[src/rtl/cm_page_buffer.sv]
// Ping-pong candidate-match page buffer. Incoming words are written into the page chosen by BX parity,
// the opposite page is drained through a registered read port, and start is echoed as done after TMUX cycles.
module cm_page_buffer #(
  parameter int MEM_SIZE   = 5,
  parameter int TMUX       = 6,
  parameter int DATA_WIDTH = 12
) (
  input  logic                  clk,
  input  logic                  reset,
  input  logic                  en_proc,
  input  logic [1:0]            start,
  output logic [1:0]            done,
  input  logic [DATA_WIDTH-1:0] data_in,
  input  logic                  enable,
  output logic [MEM_SIZE:0]     number_out,
  input  logic [MEM_SIZE+2:0]   read_add,
  output logic [DATA_WIDTH-1:0] data_out
);

  localparam int DEPTH = 2 ** (MEM_SIZE + 1);

  logic [TMUX-1:0][1:0]  pipe;
  logic [2:0]            bx;
  logic                  first_clk;
  logic [MEM_SIZE:0]     wr_add;
  logic                  wr_en;
  logic [DATA_WIDTH-1:0] data_dly;
  logic [MEM_SIZE:0]     read_add_reg;
  logic [DATA_WIDTH-1:0] mem [DEPTH];
  logic [MEM_SIZE:0]     wr_addr;

  // en_proc and the upper read address bits are part of the pipeline interface but carry no function here.
  logic unused_bits;
  assign unused_bits = ^{en_proc, read_add[MEM_SIZE+2:MEM_SIZE+1]};

  always_ff @(posedge clk or posedge reset) begin
    if (reset) pipe <= '0;
    else       pipe <= {pipe[TMUX-2:0], start};
  end

  assign done = pipe[TMUX-1];

  always_ff @(posedge clk or posedge reset) begin
    if (reset) begin
      bx        <= 3'b111;
      first_clk <= 1'b0;
    end else begin
      if (start[1])      bx <= 3'b111;
      else if (start[0]) bx <= bx + 3'd1;
      first_clk <= start[0] & ~start[1];
    end
  end

  // wr_add idles at all ones so that the first accepted word after a new BX lands at offset 0.
  always_ff @(posedge clk or posedge reset) begin
    if (reset) begin
      wr_add     <= '1;
      wr_en      <= 1'b0;
      number_out <= '0;
      data_dly   <= '0;
    end else if (first_clk) begin
      number_out <= wr_add + 1'b1;
      wr_add     <= '1;
      wr_en      <= 1'b0;
    end else begin
      data_dly <= data_in;
      if (enable) begin
        wr_add <= wr_add + 1'b1;
        wr_en  <= 1'b1;
      end else begin
        wr_en  <= 1'b0;
      end
    end
  end

  assign wr_addr = {bx[0], wr_add[MEM_SIZE-1:0]};

  always_ff @(posedge clk) begin
    if (wr_en) mem[wr_addr] <= data_dly;
  end

  // Registered address plus output register; start[1] flushes the output but never the array.
  always_ff @(posedge clk or posedge reset) begin
    if (reset) begin
      read_add_reg <= '0;
      data_out     <= '0;
    end else begin
      read_add_reg <= read_add[MEM_SIZE:0];
      if (start[1]) data_out <= '0;
      else          data_out <= mem[read_add_reg];
    end
  end

endmodule

[config.mk]
export PLATFORM = ihp-sg13g2
export DESIGN_NAME = cm_page_buffer
export DESIGN_NICKNAME = d
export VERILOG_FILES = /design/src/rtl/cm_page_buffer.sv
export SDC_FILE = /design/constraint.sdc
export NUM_CORES = 1
export LEC_CHECK = 0
export ABC_AREA = 1
export BUFFER_PORTS_ARGS = -buffer_cell sg13g2_buf_2
export CAP_MARGIN = 30
export CORE_MARGIN = 20
export CORE_UTILIZATION = 40
export CTS_BUF_LIST = sg13g2_buf_4
export DETAILED_ROUTE_END_ITERATION = 12
export PLACE_DENSITY = 0.67
export SYNTH_ARGS = -nofsm -noshare
export SYNTH_HDL_FRONTEND = slang
export SYNTH_SLANG_ARGS = --single-unit
export TNS_END_PERCENT = 1
[constraint.sdc]
create_clock -name clk -period 2.1 [get_ports clk]
set_clock_uncertainty 0.05 [all_clocks]
set_input_delay 0.105 -clock clk [delete_from_list [all_inputs] [get_ports clk]]
set_output_delay 0.105 -clock clk [all_outputs]
set_load 0.01 [all_outputs]
==> flow_summary.ini, run 1 <==
[synth]
synth.avg_cell_area_sq_um = 16.2
synth_top_area_share = 0.534
synth_seq_cells = 825
synthCells = 4662
synth_top_cells_by_area = dfrbpq_1 (53%), nand2_1 (11%), o21ai_1 (10%)
synth_cell_types = 26
ys_seq_area_frac = 0.534
yosysTopAreaCell = dfrbpq_1
synthesis.area_sq_mm = 0.0757
yosys_warnings = 1

[power]
p_seq_frac = 0.674
p_int_mw = 32.6
power_mw = 41.2
swShare = 0.207
ir_drop_mv = 13.7
leakage_nw = 6730
power.share.clock = 0.191
p_comb_frac = 0.135
switching_power_mw = 8.50
p_per_area_mw_per_mm2 = 486

[job]
maxCapViolCount = 0

[clock_network]
clk_latency_ns = 0.64
cts-root-to-sink-buffers = 4
clock_sink_count = 825
clk_pin_slew_worst_paths_ns = 0.05
cts_post_setup_buffers_inserted = 0
cts_htree_levels = 5
cts_resized = 0
cts-root-buf = buf_4
cts_tree = built
numCtsBuffers = 197

[grt]
grt_max_degree = 17
grt_antenna_before_repair = 1
overflow = 0
grt_usage = 0.0903
grt_pass1_vias = 33800
grt_pass1_wl_um = 239000

[place]
gp_congestion = 0.467
post-dp-hpwl_um = 121000
placedCellCount = 5739
io_buffer_count = 42

[worst_setup_path]
crit_arrival_ns = 2.28
worstPathRequired_ns = 2.53
slowest_stage = dfrbpq_1
startpoint_type = flip-flop
critPathMaxStageDelay_ns = 0.23
cp_max_fo = 7
critical_path_class = reg2reg
crit_chain = buf_1 -> buf_1 -> buf_1 -> nand2_1 -> nand3_1 -> nand3_1 -> nand3_1 -> nand3_1 -> nand2_1 -> nand2_1 -> a21oi_2
crit_top_cell = nand3_1
endpoint_kind = flip-flop

[timing]
slew_violations = 0
min_period_ns = 1.86
max_freq_ghz = 0.539
finalHoldViolations = 0
drv_fanout = 1
fin_tns_setup_ns = 0
slew_headroom = 0.813
rsz0062_at_grt = false
tightest_slew_ns = 0.470
finalSetupViolations = 0
finalCritPeriodShare = 0.884

[status]
violations = fanout limit
status = finished, violations left

[floorplan]
rows = 114
dieArea_sq_mm = 0.226
die_y_um = 475
die_w_um = 475
ios = 46
tapCellCount = 0
start_util = 0.404
core_area_sq_mm = 0.187

[layout]
stdcell_count = 6069
largest_reg_flops = 768
reg.largest.list = mem (768), data_dly (12), data_out (12)
fill_cells = 11400
area_growth_pct = 11.9
drive_above_1_share = 0.0766
diodes = 0
fin_nets = 6006
regMostFlops = mem

[routing]
wl_metal3_um = 74900
drc = 0
avgViaCountPerCell = 5.62
detail-route-antenna-nets = 0
firstDrtPassIters = 5
drt_iter0_drc = 1656
wl_um = 160000
wl_per_cell_um = 26.3
route.layer.metal2.wl_um = 80100
vias = 34100
route.metal4.wl_um = 4530

[worst_hold_path]
min_path_type = in2reg
-- path summary, 6_finish.rpt --
kind	startpoint	to	slack (ns)	cells after the start
hold reg to reg	pipe[0]	pipe[2]	0.14	0
hold / removal	start[1]	data_out[6]	0.10	4
setup / recovery	read_add_reg[2]	data_out[4]	0.24	11
setup reg to reg	read_add_reg[2]	data_out[4]	0.24	11
min in group asynchronous	reset	done[1]	0.21	3
max in group asynchronous	reset	data_dly[3]	1.25	5
-- layer usage --
metal	vias to the layer above	track usage	share of wire
Metal5	-	0	0.00051
Metal4	12	0.000885	0.028
Metal3	656	0.155	0.47
Metal2	15600	0.209	0.50
Metal1	17900	-	-
-- cells by family (layout without fill, tap and decap cells) --
| logic type | after synthesis | count (layout) | share of synthesized area |
|---|---|---|---|
| compound gates | 1006 | 1006 | 0.121 |
| simple gates | 2194 | 2194 | 0.235 |
| flops | 825 | 825 | 0.534 |
| buf+inv | 633 | 1273 | 0.109 |
| other cells | 1 | 768 | 0.0000959 |
| xor+xnor | 3 | 3 | 0.000575 |
-- layout by cell type, fill, tap and decap left out, drive strengths merged, types with 69 or more instances in the layout --
cell type / instances
a21oi: 159
buf: 995
dfrbpq: 825
inv: 236
nand2: 1198
nand2b: 295
nand3: 461
nand3b: 69
nor2: 134
o21ai: 847
tiehi: 768
-- cell type report --
class	count	area [sq um]	share of cell area
Sequential cell	825	40400	0.477
Multi-Input combinational cell	3203	27000	0.319
Timing Repair Buffer	828	7270	0.0859
Tie cell	768	5570	0.0658
Clock buffer	209	3030	0.0358
Inverter	157	902	0.0106
Clock inverter	79	468	0.00553
-- Yosys cell counts, drive strengths merged --
master  number
nand3b      69
and2         1
inv        157
nand3      461
nor2       134
xnor2        3
o21ai      847
nand2b     295
buf        476
nand2     1198
dfrbpq     825
a21oi      159
tiehi        1
nor2b        5
nor3        31
-- power by group through the flow --
stage / Sequential, mW / Combinational, mW / Clock (mW)
2_1_floorplan: 27.6 / 4.25 / 0
3_3_place_gp: 28.0 / 5.24 / 0
3_5_place_dp: 28.0 / 5.41 / 0
4_1_cts: 27.8 / 5.50 / 7.86
5_1_grt: 28.0 / 6.25 / 8.58
6_report: 27.8 / 5.54 / 7.86
-- worst max-delay path, delay by kind of cell, from the launching register on --
| family | cells | cell delay [ns] |
|---|---|---|
| AOI/OAI and AO/OA | 1 | 0.13 |
| buffers and inverters | 3 | 0.58 |
| DFF | 1 | 0.23 |
| and+or+nand+nor | 7 | 0.70 |
-- stage by stage --
stage	setup WS (ns)	hold slack [ns]	instance area, sq um	util
after floorplan	0.738	0.0872	81200	-
after global placement	0.258	0.135	80500	0.430
after detailed placement	0.273	0.135	80500	0.430
after CTS	0.255	0.0562	84700	0.452
after global routing	0.0937	0.0276	84700	0.452
final	0.244	0.105	84700	0.452
-- repair_timing --
action	in CTS	in global routing
hold buffers	42	0
endpoints found under the setup margin	0	0
hold endpoints to repair	49	0
Power figures use the tool's default switching activity.
==> run 2: changes to the inputs <==
--- a/config.mk
+++ b/config.mk
@@ -13,6 +13,7 @@
 export CTS_BUF_LIST = sg13g2_buf_4
 export DETAILED_ROUTE_END_ITERATION = 12
 export PLACE_DENSITY = 0.67
+export REMOVE_ABC_BUFFERS = 1
 export SYNTH_ARGS = -nofsm -noshare
 export SYNTH_HDL_FRONTEND = slang
 export SYNTH_SLANG_ARGS = --single-unit
==> flow_summary.ini, run 2 (synthesis gave the netlist of run 1 again) <==
[place]
gp_congestion = 0.474
dp_slack_ns = 0.221
post-dp-hpwl_um = 123000
dpl_cell_area_sq_mm = 0.0802
io_buffer_count = 42

[status]
status = finished, violations left
violations = fanout limit

[power]
ir_drop_mv = 20.8
switching_power_mw = 8.57
p_comb_frac = 0.134
p_seq_frac = 0.674
power.share.clock = 0.192
leakage_nw = 6740
p_per_area_mw_per_mm2 = 488
power_mw = 41.2
p_int_mw = 32.6
swShare = 0.208

[layout]
final_common_cell = nand2_1
regMostFlops = mem
reg.largest.list = mem (768), data_dly (12), data_out (12)
final_cell_mix = nand2_1 (1,192), o21ai_1 (847), dfrbpq_1 (825)
design_area_sq_mm = 0.0845
largest_reg_flops = 768
diodes = 0
post-route-util = 0.451
area_growth_pct = 11.7
drive_above_1_share = 0.0724
fin_nets = 5991

[worst_setup_path]
cp_max_fo = 8
worstPathRequired_ns = 2.54
critical_path_class = reg2reg
crit_arrival_ns = 2.34
startpoint_type = flip-flop
endpoint_kind = flip-flop

[floorplan]
die_w_um = 475
tapCellCount = 0
start_util = 0.404
die_y_um = 475
rows = 114
core_area_sq_mm = 0.187
ios = 46
dieArea_sq_mm = 0.226

[grt]
grt_usage = 0.0914
grt_pass1_wl_um = 242000
grt_antenna_before_repair = 0
grt_use_metal2 = 0.214
use_metal3 = 0.156
top_usage_layer = Metal2
grt_max_degree = 17
grtUsagemetal4 = 0.000479
grt_pass1_vias = 34000
overflow = 0

[timing]
max_freq_ghz = 0.525
fin_tns_setup_ns = 0
rsz0062_at_grt = false
drv_fanout = 1
slew_headroom = 0.819
worst_slack_ns = 0.197
slew_violations = 0
finalHoldViolations = 0
tightest_slew_ns = 0.454
finalCritPeriodShare = 0.906
finalSetupViolations = 0
min_period_ns = 1.90

[routing]
avgViaCountPerCell = 5.64
wl_um = 161000
wl_per_cell_um = 26.6
vias = 34200
firstDrtPassIters = 5
drc = 0
drt_iter0_drc = 1821
detail-route-antenna-nets = 0

[clock_network]
clk_pin_slew_worst_paths_ns = 0.05
numCtsBuffers = 195
cts_resized = 0
cts-hold-fix-buffers = 42
cts-root-to-sink-buffers = 4
cts-root-buf = buf_4
clk_latency_ns = 0.62
cts_post_setup_buffers_inserted = 0
cts_tree = built
cts_htree_levels = 5
clock_sink_count = 825

[job]
maxCapViolCount = 0

[worst_hold_path]
min_path_type = in2reg
## run 2: power groups by stage
stage	logic (mW)	clock network (mW)	registers, mW
6_report	5.54	7.91	27.8
3_3_place_gp	5.23	0	28.0
5_1_grt	6.27	8.60	28.0
3_5_place_dp	5.39	0	28.1
2_1_floorplan	3.92	0	27.7
4_1_cts	5.48	7.90	27.8
## run 2: metrics by stage
stage	std cells	hold slack [ns]
CTS	6064	0.0115
global placement	5725	0.134
global route	6065	0.00777
detailed placement	5725	0.134
floorplan	4953	0.0872
finish	6065	0.105
## run 2: critical path: stages (launching register included)
cell      delay, ns
dfrbpq_1       0.32
buf_8          0.16
buf_8          0.09
buf_2          0.15
buf_1          0.19
nor2_1         0.07
nor3_1         0.11
nand3b_1       0.10
nand3_1        0.13
nand3_1        0.15
nand3_1        0.16
a21oi_1        0.11
## run 2: layout make-up
cell class	count	area (sq um)
clock buffer	209	3030
clock inverter	88	523
fill	11400	103000
inverter	157	902
multi-input combinational	3203	27000
sequential	825	40400
tie	768	5570
timing repair buffer	815	7050
## run 2: metal layers
metal   routed length (um)  vias up
Metal2               81300    15700
Metal4                4970        4
Metal1                   -    17800
Metal5                  59        -
Metal3               75100      728
## run 2: final timing paths
| path | from | end | slack, ns | depth (start not counted) |
|---|---|---|---|---|
| worst max-delay path | read_add_reg[2] | data_out[11] | 0.20 | 11 |
| worst min-delay path | enable | wr_en | 0.10 | 4 |
| worst max register to register | read_add_reg[2] | data_out[11] | 0.20 | 11 |
| worst min register to register | pipe[6] | pipe[8] | 0.15 | 0 |
| max in group asynchronous | reset | number_out[2] | 1.25 | 5 |
| min in group asynchronous | reset | data_out[0] | 0.31 | 3 |
